$ cat src/rtl/mult_div_sequencer_if.sv
// mult_div_sequencer_if: execute-stage request/response bundle for the multiply/divide sequencer.
interface mult_div_sequencer_if #(parameter int WIDTH = 32);
    logic             start;
    logic [1:0]       op;
    logic [WIDTH-1:0] operandA;
    logic [WIDTH-1:0] operandB;
    logic             busy;
    logic             done;
    logic             divByZero;
    logic [WIDTH-1:0] hiOut;
    logic [WIDTH-1:0] loOut;
    modport master(output start, op, operandA, operandB, input busy, done, divByZero, hiOut, loOut);
    modport slave(input start, op, operandA, operandB, output busy, done, divByZero, hiOut, loOut);
endinterface

$ cat src/rtl/mult_div_sequencer.sv
// mult_div_sequencer: bit-serial MULT/MULTU/DIV/DIVU unit owning HI/LO.
// Define MDU_EARLY_OUT_EN to let multiplies stop once the remaining multiplier is zero.
module mult_div_sequencer #(
    parameter int WIDTH = 32,
    parameter int CNT_W = 6
) (
    input logic clk,
    input logic reset,
    mult_div_sequencer_if.slave bus
);
    typedef enum logic [1:0] {IDLE, CALC, FIX, DONE} state_t;
    state_t             state;
    logic               is_div, sa, sb, busy, done, dbz;
    logic [2*WIDTH-1:0] acc, mc;
    logic [WIDTH-1:0]   mr, a_raw, hi, lo;
    logic [CNT_W-1:0]   cnt;
    logic               sgn, ge, last;
    logic [WIDTH-1:0]   a_mag, b_mag, q, r;
    logic [2*WIDTH-1:0] mul_next, div_next, prod;
    always_comb begin
        sgn = !bus.op[0];
        a_mag = (sgn && bus.operandA[WIDTH-1]) ? -bus.operandA : bus.operandA;
        b_mag = (sgn && bus.operandB[WIDTH-1]) ? -bus.operandB : bus.operandB;
        mul_next = acc + (mr[0] ? mc : '0);
        // restoring step: the shifted-out top bit means the partial remainder already exceeds the divisor
        ge = acc[2*WIDTH-1] || (acc[2*WIDTH-2:WIDTH-1] >= mr);
        div_next = {ge ? acc[2*WIDTH-2:WIDTH-1] - mr : acc[2*WIDTH-2:WIDTH-1], acc[WIDTH-2:0], ge};
        prod = (sa ^ sb) ? -acc : acc;
        q = (sa ^ sb) ? -acc[WIDTH-1:0] : acc[WIDTH-1:0];
        r = sa ? -acc[2*WIDTH-1:WIDTH] : acc[2*WIDTH-1:WIDTH];
`ifdef MDU_EARLY_OUT_EN
        last = (cnt == '0) || (!is_div && mr[WIDTH-1:1] == '0);
`else
        last = (cnt == '0);
`endif
    end
    always_ff @(posedge clk or posedge reset) begin
        if (reset) begin
            state  <= IDLE;
            is_div <= 1'b0;
            sa     <= 1'b0;
            sb     <= 1'b0;
            busy   <= 1'b0;
            done   <= 1'b0;
            dbz    <= 1'b0;
            acc    <= '0;
            mc     <= '0;
            mr     <= '0;
            a_raw  <= '0;
            hi     <= '0;
            lo     <= '0;
            cnt    <= '0;
        end else begin
            done <= 1'b0;
            dbz  <= 1'b0;
            case (state)
                IDLE: if (bus.start) begin
                    is_div <= bus.op[1];
                    sa     <= sgn && bus.operandA[WIDTH-1];
                    sb     <= sgn && bus.operandB[WIDTH-1];
                    a_raw  <= bus.operandA;
                    acc    <= bus.op[1] ? {{WIDTH{1'b0}}, a_mag} : '0;
                    mc     <= {{WIDTH{1'b0}}, a_mag};
                    mr     <= b_mag;
                    cnt    <= CNT_W'(WIDTH - 1);
                    busy   <= 1'b1;
                    state  <= CALC;
                end
                CALC: begin
                    if (is_div) acc <= div_next;
                    else begin
                        acc <= mul_next;
                        mc  <= mc << 1;
                        mr  <= mr >> 1;
                    end
                    cnt <= cnt - 1'b1;
                    if (last) state <= FIX;
                end
                FIX: begin
                    hi    <= !is_div ? prod[2*WIDTH-1:WIDTH] : (mr == '0) ? a_raw : r;
                    lo    <= !is_div ? prod[WIDTH-1:0] : (mr == '0) ? '1 : q;
                    dbz   <= is_div && mr == '0;
                    done  <= 1'b1;
                    state <= DONE;
                end
                default: begin
                    busy  <= 1'b0;
                    state <= IDLE;
                end
            endcase
        end
    end
    assign bus.busy      = busy;
    assign bus.done      = done;
    assign bus.divByZero = dbz;
    assign bus.hiOut     = hi;
    assign bus.loOut     = lo;
endmodule

$ cat src/flat_wrapper.sv
// flat-port wrapper written by rule: the top's interface ports become plain ports
module mult_div_sequencer_flat 
#(
    parameter int WIDTH = 32,
    parameter int CNT_W = 6
)
  (clk, reset, bus_start, bus_op, bus_operandA, bus_operandB, bus_busy, bus_done, bus_divByZero, bus_hiOut, bus_loOut);
  mult_div_sequencer_if #(.WIDTH(WIDTH)) bus_i ();
  input logic clk;
  input logic reset;
  input wire logic [$bits(bus_i.start)-1:0] bus_start;
  input wire logic [$bits(bus_i.op)-1:0] bus_op;
  input wire logic [$bits(bus_i.operandA)-1:0] bus_operandA;
  input wire logic [$bits(bus_i.operandB)-1:0] bus_operandB;
  output wire logic [$bits(bus_i.busy)-1:0] bus_busy;
  output wire logic [$bits(bus_i.done)-1:0] bus_done;
  output wire logic [$bits(bus_i.divByZero)-1:0] bus_divByZero;
  output wire logic [$bits(bus_i.hiOut)-1:0] bus_hiOut;
  output wire logic [$bits(bus_i.loOut)-1:0] bus_loOut;
  assign bus_i.start = bus_start;
  assign bus_i.op = bus_op;
  assign bus_i.operandA = bus_operandA;
  assign bus_i.operandB = bus_operandB;
  assign bus_busy = bus_i.busy;
  assign bus_done = bus_i.done;
  assign bus_divByZero = bus_i.divByZero;
  assign bus_hiOut = bus_i.hiOut;
  assign bus_loOut = bus_i.loOut;
  mult_div_sequencer #(.WIDTH(WIDTH), .CNT_W(CNT_W)) u_core (.clk(clk), .reset(reset), .bus(bus_i));
endmodule
$ cat config.mk
export PLATFORM = ihp-sg13g2
export DESIGN_NAME = mult_div_sequencer_flat
export DESIGN_NICKNAME = d
export VERILOG_FILES = /design/src/rtl/mult_div_sequencer_if.sv /design/src/rtl/mult_div_sequencer.sv /design/src/flat_wrapper.sv
export SDC_FILE = /design/constraint.sdc
export NUM_CORES = 1
export LEC_CHECK = 0
export BUFFER_PORTS_ARGS = -buffer_cell sg13g2_buf_2
export CAP_MARGIN = 10
export CORE_MARGIN = 20
export CORE_UTILIZATION = 50
export DETAILED_ROUTE_END_ITERATION = 7
export PLACE_DENSITY = 0.77
export RECOVER_POWER = 50
export SYNTH_ARGS = -nofsm -noshare
export SYNTH_HDL_FRONTEND = slang
export SYNTH_SLANG_ARGS = --single-unit
$ cat constraint.sdc
create_clock -name clk -period 6.1 [get_ports clk]
set_input_delay 0.305 -clock clk [delete_from_list [all_inputs] [get_ports clk]]
set_output_delay 0.305 -clock clk [all_outputs]
set_load 0.005 [all_outputs]
==> summary.json, run 1 <==
{
  "outcome": {"value": "complete, no violations"},
  "worst-setup-path-type": {"value": "register to register"},
  "ys_dominant_reg_cell": {"value": "dfrbpq_1"},
  "die_width": {"value": 335.2, "unit": "µm"},
  "clock-skew-final": {"value": 0.009341, "unit": "ns"},
  "final_min_period_over_clock_period": {"value": 60.91, "unit": "%"},
  "setup.worst_path.end": {"value": "u_core.acc[62]$_DFFE_PP0P_"},
  "start_util": {"value": 50.78, "unit": "%"},
  "floorplan.rows": {"value": 77},
  "detail-route-antenna-nets": {"value": 0},
  "post-place-ws": {"value": 2.495, "unit": "ns"},
  "dieHeight": {"value": 335.2, "unit": "µm"},
  "grt_max_degree": {"value": 9},
  "cts_repair_resize_count": {"value": 0},
  "yosysMostFrequentCell": {"value": "o21ai_1"},
  "final.hold.worst_slack": {"value": 0.2201, "unit": "ns"},
  "synth.yosys.seq_area_share": {"value": 30.37, "unit": "%"},
  "synthTopCellsByCount": {"value": "o21ai_1 (469), buf_1 (345), nand2_1 (338)"},
  "post_synth_num_cell_types": {"value": 35},
  "critical_path.reg2reg.endpoint": {"value": "u_core.acc[62]$_DFFE_PP0P_"},
  "clk_path_buf_depth": {"value": 3},
  "synth_top_cell_by_area": {"value": "dfrbpq_1"},
  "insertedDiodeCount": {"value": 0},
  "synth.top_cell.area_share": {"value": 30.37, "unit": "%"},
  "final_cells": {"value": 3616},
  "cts_hold_buf": {"value": 0},
  "final_critical_path_setup_slack": {"value": 2.385, "unit": "ns"},
  "finalWorstPathRequiredPeriod": {"value": 3.715, "unit": "ns"},
  "wl": {"value": 104.1, "unit": "mm"},
  "hold_path_startpoint": {"value": "bus_operandB[31]"},
  "grtUsageTotal": {"value": 11.80, "unit": "%"},
  "detail_route.vias_per_cell": {"value": 6.752},
  "leakagePower": {"value": 2688, "unit": "nW"},
  "drt-initial-drc-count": {"value": 1838},
  "grt_first_pass_wirelength": {"value": 159.0, "unit": "mm"},
  "grt_pass1_vias": {"value": 23640},
  "pin_count": {"value": 136},
  "post_synth_main_area_contributors": {"value": "dfrbpq_1 (30%), o21ai_1 (9.8%), xnor2_1 (6.4%), buf_1 (5.7%), nand2_1 (5.6%)"},
  "netlist_instances": {"value": 3485},
  "max_freq": {"value": 269.2, "unit": "MHz"},
  "placement.io_buffers": {"value": 135},
  "crit_required": {"value": 6.26, "unit": "ns"},
  "worst_slew_margin_rel": {"value": 76.80, "unit": "%"},
  "post_detailed_route_drc_marker_count": {"value": 0},
  "max_cap_violations": {"value": 0},
  "finalSetupViolations": {"value": 0},
  "regArea": {"value": 0.01323, "unit": "mm²"},
  "fanout_violations": {"value": 0},
  "route.detailed.wl_per_inst": {"value": 28.78, "unit": "µm"},
  "fraction_of_final_layout_cells_sized_beyond_drive_strength_1": {"value": 3.816, "unit": "%"},
  "syn_area_per_cell": {"value": 12.50, "unit": "µm²"},
  "crit_arrival": {"value": 3.87, "unit": "ns"},
  "final_hold_viol_count": {"value": 0},
  "setup-tns-final": {"value": 0, "unit": "ns"},
  "num-fill-cells": {"value": 5023},
  "worst-r2r-setup-slack": {"value": 2.38, "unit": "ns"},
  "cts_buffers": {"value": 43},
  "tapcell.inserted": {"value": 0},
  "post-dp-hpwl": {"value": 84.22, "unit": "mm"},
  "clockRootBuffer": {"value": "buf_16"},
  "worst_r2r_startpoint": {"value": "u_core.mr[0]$_DFFE_PP0P_"},
  "slew_violations": {"value": 0},
  "rsz0062_at_grt": {"value": "no"},
  "crit_fanout": {"value": 8},
  "power.ir.vdd_worst": {"value": 14.93, "unit": "mV"},
  "dp_cells": {"value": 3566},
  "synth.net_count": {"value": 3554},
  "design.core.area": {"value": 0.08578, "unit": "mm²"},
  "drt-pass1-iter-count": {"value": 5},
  "startpoint": {"value": "u_core.mr[0]$_DFFE_PP0P_"},
  "number_of_cell_instances_on_the_worst_register_to_register_path": {"value": 20},
  "final_net_count": {"value": 3680},
  "clkSinkCount": {"value": 270},
  "yosys_reg_bits": {"value": 270},
  "antenna_found_initial": {"value": 0},
  "grt_overflow_total": {"value": 0},
  "hold_class": {"value": "primary input to register"},
  "synth-warning-count": {"value": 1},
  "cts_setup_buffers": {"value": 0},
  "critPathCaptureType": {"value": "register"},
  "routed-via-count": {"value": 24420},
  "die-area": {"value": 0.1123, "unit": "mm²"},
  "clock_latency": {"value": 0.28, "unit": "ns"},
  "post-layout-total-power": {"value": 0.01155, "unit": "W"},
  "areaGrowthSynthToFinish": {"value": 6.023, "unit": "%"},
  "timing.critical_path.from_type": {"value": "register"},
  "post_cts_clock_slew_at_the_launch_and_capture_registers_of_the_worst_setup_and_hold_paths": {"value": 0.02, "unit": "ns"},
  "cellPowerDensity": {"value": 250.1, "unit": "mW/mm²"},
  "tightest_slew": {"value": 0.5817, "unit": "ns"},
  "cts_tree": {"value": "done"},
  "finalWeightedCongestion": {"value": 0.5320},
  "multi_input_comb_area": {"value": 0.02572, "unit": "mm²"},
  "cts-htree-levels": {"value": 3},
  "post_synth_instance_area": {"value": 0.04356, "unit": "mm²"}
}
power by group:
part	internal, W	total, W	switching [W]
Clock	0.00117	0.00175	0.000580
Sequential	0.00333	0.00385	0.000524
Combinational	0.00231	0.00595	0.00363
Total	0.00681	0.0115	0.00474
per-stage QoR:
step           area, µm²  util (%)
5_1_grt            46180     53.83
2_1_floorplan      43560         -
3_3_place_gp       44070     51.38
4_1_cts            46300     53.98
6_report           46180     53.83
3_5_place_dp       44070     51.38
critical path: stages, from the launching register on:
cell and delay (ns):
dfrbpq_1 0.28, buf_1 0.19, buf_1 0.18, buf_1 0.18
buf_1 0.17, buf_1 0.20, buf_1 0.16, buf_1 0.17
o21ai_1 0.08, a22oi_1 0.10, nor4_2 0.08, o21ai_1 0.24
a21o_2 0.19, a21oi_2 0.12, o21ai_1 0.20, nand3_1 0.15
a221oi_1 0.37, o21ai_1 0.16, a22oi_1 0.14, a21o_1 0.14
a21o_1 0.10
state kept, by name (all words and copies together), names as in the netlist:
register and count:
u_core.acc 64, u_core.mc 64, u_core.a_raw 32, u_core.bus.hiOut 32, u_core.bus.loOut 32, u_core.mr 32
u_core.cnt 6, u_core.state 2, u_core.bus.busy 1, u_core.bus.divByZero 1, u_core.bus.done 1, u_core.is_div 1
u_core.sa 1, u_core.sb 1
cell usage in the layout (no fill, tap or decap), drive strengths merged, types with 63 or more instances in the layout:
master  Yosys  layout
a21o       63      63
a21oi     236     236
a22oi     163     163
buf       430     560
dfrbpq    270     270
inv       214     215
mux2       69      69
nand2     338     338
nand3     102     102
nor2      309     309
nor2b     100     100
nor3       87      87
o21ai     469     469
xnor2     192     192
xor2       97      97
how the worst min path moves through the flow:
stage                                       endpoint  slack, ns  cells past startpoint
floorplan               u_core.a_raw[30]$_DFFE_PP0P_       0.26                      2
global placement    u_core.bus.hiOut[15]$_DFFE_PP0P_       0.27                      2
detailed placement  u_core.bus.hiOut[14]$_DFFE_PP0P_       0.28                      2
CTS                        u_core.mr[31]$_DFFE_PP0P_       0.19                      3
global route               u_core.mr[31]$_DFFE_PP0P_       0.20                      3
finish                     u_core.mr[31]$_DFFE_PP0P_       0.22                      3
kinds of logic after synthesis:
kind of cell | count (synthesis) | share of synthesized area [%]
AO/OA/AOI/OAI | 986 | 22.46
XOR/XNOR | 289 | 9.632
buffers and inverters | 644 | 10.57
flip-flops | 270 | 30.37
multiplexers | 69 | 2.875
AND/OR/NAND/NOR | 1227 | 24.09
layout make-up:
class / count / area share [%]
Clock buffer: 49 / 4.813
Timing Repair Buffer: 511 / 8.298
Clock inverter: 1 / 0.01572
Inverter: 214 / 2.526
Sequential cell: 270 / 28.64
Multi-Input combinational cell: 2571 / 55.70
per-layer routing:
layer	global-route usage (%)	routed length (µm)
Metal4	0.2348	5767
Metal2	25.48	44950
Metal5	0.02737	215
Metal3	21.76	53130
No activity file was read; power rests on OpenSTA's default activity.
==> inputs of run 2 (changes only) <==
clock period = 3.69 ns   (was 6.1 ns; I/O delays follow)
==> run 2 against run 1 <==
  * Via count rose by 1.0%
  * Final cell count is 0.30% higher
  * Fmax increased by 12%
  * Sequential power grew 66%
  * Sequential cell count is the same
  * Critical path depth shrank 5
  * Largest cell class unchanged
  * Critical endpoint unchanged
  * Routed wire length is 2.4% higher
==> summary.json, run 2 (same netlist as run 1, synthesis figures left out) <==
{
  "outcome": {"value": "complete, no violations"},
  "cts_buffers": {"value": 43, "change": "unchanged"},
  "fanout_violations": {"value": 0, "change": "unchanged"},
  "detailroute.wirelength.metal4": {"value": 5.663, "unit": "mm", "change": "-1.8%"},
  "crit_required": {"value": 3.85, "unit": "ns", "change": "-2.41 ns"},
  "critical_path.reg2reg.endpoint": {"value": "u_core.acc[62]$_DFFE_PP0P_"},
  "design.core.area": {"value": 0.08578, "unit": "mm²", "change": "unchanged"},
  "areaGrowthSynthToFinish": {"value": 6.261, "unit": "%"},
  "critPathCaptureType": {"value": "register"},
  "timing.critical_path.from_type": {"value": "register"},
  "clkSinkCount": {"value": 270, "change": "unchanged"},
  "metal3_wirelength": {"value": 53.89, "unit": "mm", "change": "+1.4%"},
  "post_cts_clock_slew_at_the_launch_and_capture_registers_of_the_worst_setup_and_hold_paths": {"value": 0.03, "unit": "ns", "change": "about the same"},
  "number_of_cell_instances_on_the_worst_register_to_register_path": {"value": 15, "change": "-25%"},
  "routedLengthmetal2": {"value": 46.43, "unit": "mm", "change": "+3.3%"},
  "placement.io_buffers": {"value": 135, "change": "unchanged"},
  "setup.worst_path.end": {"value": "u_core.acc[62]$_DFFE_PP0P_"},
  "worst-setup-path-type": {"value": "register to register"},
  "most_common_cell_after_layout_fill_and_taps_aside": {"value": "o21ai_1"},
  "critPathTopFamily": {"value": "compound AO/OA/AOI/OAI gates"},
  "fraction_of_final_layout_cells_sized_beyond_drive_strength_1": {"value": 3.998, "unit": "%", "change": "+0.18 points"},
  "finalSetupViolations": {"value": 0, "change": "unchanged"},
  "worst_slew_margin_rel": {"value": 81.57, "unit": "%", "change": "+4.8 points"},
  "cts-htree-levels": {"value": 3, "change": "unchanged"},
  "start_util": {"value": 50.78, "unit": "%", "change": "unchanged"},
  "cellPowerDensity": {"value": 415.4, "unit": "mW/mm²", "change": "+66%"},
  "routed.top_layer": {"value": "Metal5"},
  "pin_count": {"value": 136, "change": "unchanged"},
  "path_cells": {"value": "or2_1 -> a221oi_1 -> o21ai_1 -> a221oi_1 -> nor4_2 -> o21ai_1 -> a21o_2 -> a21oi_2 -> o21ai_1 -> nand3_1 -> a221oi_1 -> or2_1 -> a22oi_1 -> a21o_1 -> a21o_1"},
  "max_cap_violations": {"value": 0, "change": "unchanged"},
  "tapcell.inserted": {"value": 0, "change": "unchanged"},
  "clock-skew-final": {"value": 0.007204, "unit": "ns", "change": "-0.002137 ns"},
  "worst-r2r-setup-slack": {"value": 0.36, "unit": "ns", "change": "-2.02 ns"},
  "grt_overflow_total": {"value": 0, "change": "unchanged"},
  "cts_hold_buf": {"value": 0, "change": "unchanged"},
  "final_hold_viol_count": {"value": 0, "change": "unchanged"},
  "grt_pass1_vias": {"value": 23820, "change": "+0.74%"},
  "rsz0062_at_grt": {"value": "no"},
  "grtUsageTotal": {"value": 12.02, "unit": "%", "change": "+0.22 points"},
  "worst-path-buf-inv": {"value": 0, "change": "-7"},
  "clk_path_buf_depth": {"value": 3, "change": "unchanged"},
  "timing.critical_path.depth": {"value": 15, "change": "-25%"},
  "wl": {"value": 106.5, "unit": "mm", "change": "+2.4%"},
  "drt-pass1-iter-count": {"value": 5, "change": "unchanged"},
  "leakagePower": {"value": 2691, "unit": "nW", "change": "+0.10%"},
  "cp_slowest_stage_delay": {"value": 0.39, "unit": "ns", "change": "+0.02 ns"},
  "final_net_count": {"value": 3691, "change": "+0.30%"},
  "crit_arrival": {"value": 3.48, "unit": "ns", "change": "-0.39 ns"},
  "critical-path-slowest-cell": {"value": "a221oi_1"},
  "finalWeightedCongestion": {"value": 0.5417, "change": "+1.8%"},
  "floorplan.rows": {"value": 77, "change": "unchanged"},
  "detail-route-antenna-nets": {"value": 0, "change": "unchanged"},
  "routed-via-count": {"value": 24670, "change": "+1.0%"},
  "power.ir.vdd_worst": {"value": 14.34, "unit": "mV", "change": "-3.9%"},
  "num-fill-cells": {"value": 4991, "change": "-0.64%"},
  "finalWorstPathRequiredPeriod": {"value": 3.327, "unit": "ns", "change": "-0.3886 ns"},
  "crit_fanout": {"value": 7, "change": "-1"},
  "multi_input_comb_area": {"value": 0.02572, "unit": "mm²", "change": "unchanged"},
  "clock_latency": {"value": 0.27, "unit": "ns", "change": "about the same"},
  "final_min_period_over_clock_period": {"value": 90.16, "unit": "%", "change": "+29 points"},
  "antenna_found_initial": {"value": 0, "change": "unchanged"},
  "insertedDiodeCount": {"value": 0, "change": "unchanged"},
  "cts_repair_resize_count": {"value": 0, "change": "unchanged"},
  "utilization": {"value": 53.96, "unit": "%", "change": "+0.12 points"},
  "detail_route.vias_per_cell": {"value": 6.800, "change": "+0.72%"},
  "clockRootBuffer": {"value": "buf_16"},
  "post_detailed_route_drc_marker_count": {"value": 0, "change": "unchanged"},
  "most_frequent_cells_in_the_layout": {"value": "o21ai_1 (469), buf_1 (447), nand2_1 (338)"},
  "cts_setup_buffers": {"value": 0, "change": "unchanged"},
  "dieHeight": {"value": 335.2, "unit": "µm", "change": "unchanged"},
  "post-dp-hpwl": {"value": 85.40, "unit": "mm", "change": "+1.4%"},
  "startpoint": {"value": "u_core.mc[1]$_DFFE_PP0P_"},
  "hold_class": {"value": "primary input to register"},
  "setup-tns-final": {"value": 0, "unit": "ns", "change": "unchanged"},
  "max_freq": {"value": 300.6, "unit": "MHz", "change": "+12%"},
  "worst_r2r_startpoint": {"value": "u_core.mc[1]$_DFFE_PP0P_"},
  "tightest_slew": {"value": 0.4622, "unit": "ns", "change": "-0.1196 ns"},
  "largestRegisters": {"value": "u_core.acc x64, u_core.mc x64"},
  "die_width": {"value": 335.2, "unit": "µm", "change": "unchanged"},
  "die-area": {"value": 0.1123, "unit": "mm²", "change": "unchanged"},
  "grt_max_degree": {"value": 9, "change": "unchanged"},
  "cts_tree": {"value": "done"},
  "grt_first_pass_wirelength": {"value": 161.6, "unit": "mm", "change": "+1.6%"},
  "slew_violations": {"value": 0, "change": "unchanged"},
  "drt-initial-drc-count": {"value": 1837, "change": "-0.054%"},
  "route.detailed.wl_per_inst": {"value": 29.37, "unit": "µm", "change": "+2.1%"},
  "regArea": {"value": 0.01323, "unit": "mm²", "change": "unchanged"}
}
[run 2: cell types whose count changed in the layout (fill, tap and decap cells not counted)]
cell,change
buf_2,+5
buf_1,+4
buf_4,+2
[run 2: layout make-up]
cell class | instances | share of cell area (%)
Clock buffer | 49 | 4.802
Timing Repair Buffer | 522 | 8.503
Multi-Input combinational cell | 2571 | 55.58
Clock inverter | 1 | 0.01568
Inverter | 214 | 2.521
Sequential cell | 270 | 28.58
[run 2: how the worst min path moves through the flow]
stage / startpoint / endpoint / slack (ns) / cells after the start
6_report: bus_operandB[31] / u_core.mr[31]$_DFFE_PP0P_ / 0.1 / 3
5_1_grt: bus_operandB[31] / u_core.mr[31]$_DFFE_PP0P_ / 0.06 / 3
4_1_cts: bus_operandB[31] / u_core.mr[31]$_DFFE_PP0P_ / 0.05 / 3
3_5_place_dp: u_core.bus.hiOut[14]$_DFFE_PP0P_ / u_core.bus.hiOut[14]$_DFFE_PP0P_ / 0.28 / 2
3_3_place_gp: u_core.bus.hiOut[14]$_DFFE_PP0P_ / u_core.bus.hiOut[14]$_DFFE_PP0P_ / 0.27 / 2
2_1_floorplan: u_core.a_raw[30]$_DFFE_PP0P_ / u_core.a_raw[30]$_DFFE_PP0P_ / 0.26 / 2
[run 2: per-stage QoR]
step | hold WS, ns | setup WS [ns] | std cells | total power, W | area [µm²]
after floorplan | 0.2623 | 0.9921 | 3485 | 0.01370 | 43560
after global placement | 0.2722 | 0.5612 | 3577 | 0.01584 | 44180
after detailed placement | 0.2780 | 0.4576 | 3577 | 0.01600 | 44180
after CTS | 0.05145 | 0.4376 | 3627 | 0.01894 | 46410
after global routing | 0.06024 | 0.1478 | 3627 | 0.02031 | 46280
final | 0.09740 | 0.3632 | 3627 | 0.01923 | 46280
[run 2: per-layer routing]
| metal | vias to the layer above | global-route usage (%) |
|---|---|---|
| Metal1 | 12230 | - |
| Metal2 | 11460 | 26.10 |
| Metal3 | 937 | 21.97 |
| Metal4 | 35 | 0.1780 |
| Metal5 | - | 0.1338 |
[run 2: report_power, final]
part / internal, W / total, W / switching, W
Combinational: 0.00385 / 0.00992 / 0.00607
Sequential: 0.00550 / 0.00641 / 0.000908
Clock: 0.00193 / 0.00290 / 0.000966
Total: 0.0113 / 0.0192 / 0.00794
[run 2: worst register-to-register path, stage by stage, from the launching register on]
cell and delay (ns):
dfrbpq_1 0.22, or2_1 0.14, a221oi_1 0.27, o21ai_1 0.26, a221oi_1 0.37, nor4_2 0.17, o21ai_1 0.24, a21o_2 0.20
a21oi_2 0.12, o21ai_1 0.17, nand3_1 0.14, a221oi_1 0.39, or2_1 0.18, a22oi_1 0.08, a21o_1 0.13, a21o_1 0.12
==> inputs of run 3 (changes only) <==
CORE_UTILIZATION = 45   (was 50)
PLACE_DENSITY = 0.71   (was 0.77)
==> run 3 against run 2 <==
  * First-iteration DRC count is 9.0% lower
  * Routed wire length rose by 0.89%
  * Sequential cell count stayed put
  * Critical path depth unchanged
  * Worst setup slack improved by 0.044 ns
==> summary.json, run 3 (same netlist as run 1, synthesis figures left out) <==
{
  "outcome": {"value": "complete, no violations"},
  "worst-path-buf-inv": {"value": 0, "change": "unchanged"},
  "antenna_found_initial": {"value": 1, "change": "+1"},
  "detail_route.vias_per_cell": {"value": 6.718, "change": "-1.2%"},
  "most_frequent_cells_in_the_layout": {"value": "o21ai_1 (469), buf_1 (457), nand2_1 (338)"},
  "post_cts_clock_slew_at_the_launch_and_capture_registers_of_the_worst_setup_and_hold_paths": {"value": 0.03, "unit": "ns", "change": "about the same"},
  "finalSetupViolations": {"value": 0, "change": "unchanged"},
  "power.ir.vdd_worst": {"value": 20.44, "unit": "mV", "change": "+43%"},
  "die_width": {"value": 351.1, "unit": "µm", "change": "+4.8%"},
  "utilization": {"value": 48.74, "unit": "%", "change": "-5.2 points"},
  "grt_max_degree": {"value": 9, "change": "unchanged"},
  "critPathCaptureType": {"value": "register"},
  "placement.io_buffers": {"value": 135, "change": "unchanged"},
  "max_cap_violations": {"value": 0, "change": "unchanged"},
  "path_cells": {"value": "or2_1 -> a221oi_1 -> o21ai_1 -> a221oi_1 -> nor4_2 -> o21ai_1 -> a21o_2 -> a21oi_2 -> o21ai_1 -> nand3_1 -> a221oi_1 -> o21ai_1 -> a22oi_1 -> a21o_1 -> a21o_1"},
  "cts_repair_resize_count": {"value": 0, "change": "unchanged"},
  "cts_tree": {"value": "done"},
  "clock_latency": {"value": 0.28, "unit": "ns", "change": "about the same"},
  "cellPowerDensity": {"value": 413.4, "unit": "mW/mm²", "change": "-0.49%"},
  "grt_overflow_total": {"value": 0, "change": "unchanged"},
  "start_util": {"value": 45.81, "unit": "%", "change": "-5.0 points"},
  "clock-skew-final": {"value": 0.007211, "unit": "ns", "change": "+0.000006720 ns"},
  "drt-pass1-iter-count": {"value": 5, "change": "unchanged"},
  "cts-htree-levels": {"value": 3, "change": "unchanged"},
  "wl": {"value": 107.5, "unit": "mm", "change": "+0.89%"},
  "post-dp-hpwl": {"value": 86.69, "unit": "mm", "change": "+1.5%"},
  "grt_first_pass_wirelength": {"value": 163.5, "unit": "mm", "change": "+1.2%"},
  "detail-route-antenna-nets": {"value": 0, "change": "unchanged"},
  "grt_pass1_vias": {"value": 23800, "change": "-0.071%"},
  "tightest_slew": {"value": 0.6828, "unit": "ns", "change": "+0.2206 ns"},
  "most_common_cell_after_layout_fill_and_taps_aside": {"value": "o21ai_1"},
  "crit_fanout": {"value": 7, "change": "unchanged"},
  "max_freq": {"value": 304.6, "unit": "MHz", "change": "+1.3%"},
  "drt-initial-drc-count": {"value": 1671, "change": "-9.0%"},
  "cts_hold_buf": {"value": 0, "change": "unchanged"},
  "rsz0062_at_grt": {"value": "no"},
  "leakagePower": {"value": 3241, "unit": "nW", "change": "+20%"},
  "worst-setup-path-type": {"value": "register to register"},
  "fraction_of_final_layout_cells_sized_beyond_drive_strength_1": {"value": 3.960, "unit": "%", "change": "-0.037 points"},
  "final_min_period_over_clock_period": {"value": 88.98, "unit": "%", "change": "-1.2 points"},
  "final_net_count": {"value": 3700, "change": "+0.24%"},
  "setup-tns-final": {"value": 0, "unit": "ns", "change": "unchanged"},
  "grtUsageTotal": {"value": 11.14, "unit": "%", "change": "-0.88 points"},
  "areaGrowthSynthToFinish": {"value": 6.394, "unit": "%"},
  "worst_path_most_repeated_cell": {"value": "o21ai_1"},
  "slew_violations": {"value": 0, "change": "unchanged"},
  "dieHeight": {"value": 351.1, "unit": "µm", "change": "+4.8%"},
  "tapcell.inserted": {"value": 0, "change": "unchanged"},
  "worst_slew_margin_rel": {"value": 72.77, "unit": "%", "change": "-8.8 points"},
  "timing.critical_path.from_type": {"value": "register"},
  "critPathTopFamily": {"value": "compound AO/OA/AOI/OAI gates"},
  "crit_required": {"value": 3.85, "unit": "ns", "change": "about the same"},
  "route.detailed.wl_per_inst": {"value": 29.56, "unit": "µm", "change": "+0.64%"},
  "post_detailed_route_drc_marker_count": {"value": 0, "change": "unchanged"},
  "floorplan.rows": {"value": 81, "change": "+5.2%"},
  "pin_count": {"value": 136, "change": "unchanged"},
  "cp_slowest_stage_delay": {"value": 0.38, "unit": "ns", "change": "about the same"},
  "clk_path_buf_depth": {"value": 3, "change": "unchanged"},
  "design.core.area": {"value": 0.09509, "unit": "mm²", "change": "+11%"},
  "clkSinkCount": {"value": 270, "change": "unchanged"},
  "clockRootBuffer": {"value": "buf_16"},
  "finalWorstPathRequiredPeriod": {"value": 3.283, "unit": "ns", "change": "-0.04356 ns"},
  "cts_buffers": {"value": 43, "change": "unchanged"},
  "routed-via-count": {"value": 24430, "change": "-0.96%"},
  "finalWeightedCongestion": {"value": 0.5134, "change": "-5.2%"},
  "largestRegisters": {"value": "u_core.acc x64, u_core.mc x64"},
  "die-area": {"value": 0.1233, "unit": "mm²", "change": "+9.8%"},
  "final_critical_path_setup_slack": {"value": 0.4067, "unit": "ns", "change": "+0.04356 ns"},
  "insertedDiodeCount": {"value": 0, "change": "unchanged"},
  "fanout_violations": {"value": 0, "change": "unchanged"},
  "final_hold_viol_count": {"value": 0, "change": "unchanged"},
  "cts_setup_buffers": {"value": 0, "change": "unchanged"},
  "hold_class": {"value": "primary input to register"},
  "critical-path-slowest-cell": {"value": "a221oi_1"},
  "crit_arrival": {"value": 3.45, "unit": "ns", "change": "-0.03 ns"},
  "post-place-ws": {"value": 0.4638, "unit": "ns", "change": "+0.006228 ns"}
}
run 3: report_power, final:
part / internal, W / switching (W) / total, W
logic: 0.00386 / 0.00603 / 0.00989
registers: 0.00550 / 0.000861 / 0.00636
clock network: 0.00193 / 0.000973 / 0.00291
run 3: routing by layer:
metal | up-vias | GRT usage [%] | wire (µm) | share of wire (%)
Metal5 | - | 0 | 170 | 0.16
Metal4 | 22 | 0.1167 | 5391 | 5.0
Metal3 | 885 | 20.66 | 55530 | 52
Metal2 | 11290 | 24.02 | 46380 | 43
Metal1 | 12230 | - | - | -
run 3: worst register-to-register path, stage delays in order, from the launching register on:
cell      delay, ns
dfrbpq_1       0.22
or2_1          0.15
a221oi_1       0.25
o21ai_1        0.24
a221oi_1       0.38
nor4_2         0.18
o21ai_1        0.24
a21o_2         0.20
a21oi_2        0.11
o21ai_1        0.17
nand3_1        0.14
a221oi_1       0.38
o21ai_1        0.14
a22oi_1        0.15
a21o_1         0.14
a21o_1         0.10
run 3: final cells by class:
type                    instances  area (µm²)
fillers                      5823       48750
clock inverters                 1       7.258
multi-input cells            2571       25720
repair buffers                531        3993
clock buffers                  49        2223
flip-flops and latches        270       13230
inverters                     214        1167
run 3: path summary, 6_finish.rpt:
check,start,to,slack [ns],cells past startpoint
max,u_core.acc[1]$_DFFE_PP0P_,u_core.acc[62]$_DFFE_PP0P_,0.41,15
min,bus_operandB[31],u_core.mr[31]$_DFFE_PP0P_,0.1,3
max reg2reg,u_core.acc[1]$_DFFE_PP0P_,u_core.acc[62]$_DFFE_PP0P_,0.41,15
min reg2reg,u_core.bus.hiOut[15]$_DFFE_PP0P_,u_core.bus.hiOut[15]$_DFFE_PP0P_,0.28,2
max in group asynchronous,reset,u_core.mc[39]$_DFFE_PP0P_,2.30,6
min in group asynchronous,reset,u_core.acc[13]$_DFFE_PP0P_,0.38,2
run 3: metrics by stage:
stage	hold slack, ns	total power, W	std cells	area [µm²]
floorplan	0.2623	0.01370	3485	43560
global placement	0.2726	0.01587	3586	44240
detailed placement	0.2750	0.01602	3586	44240
CTS	0.05678	0.01896	3636	46470
global route	0.05747	0.02036	3636	46340
finish	0.09735	0.01916	3636	46340
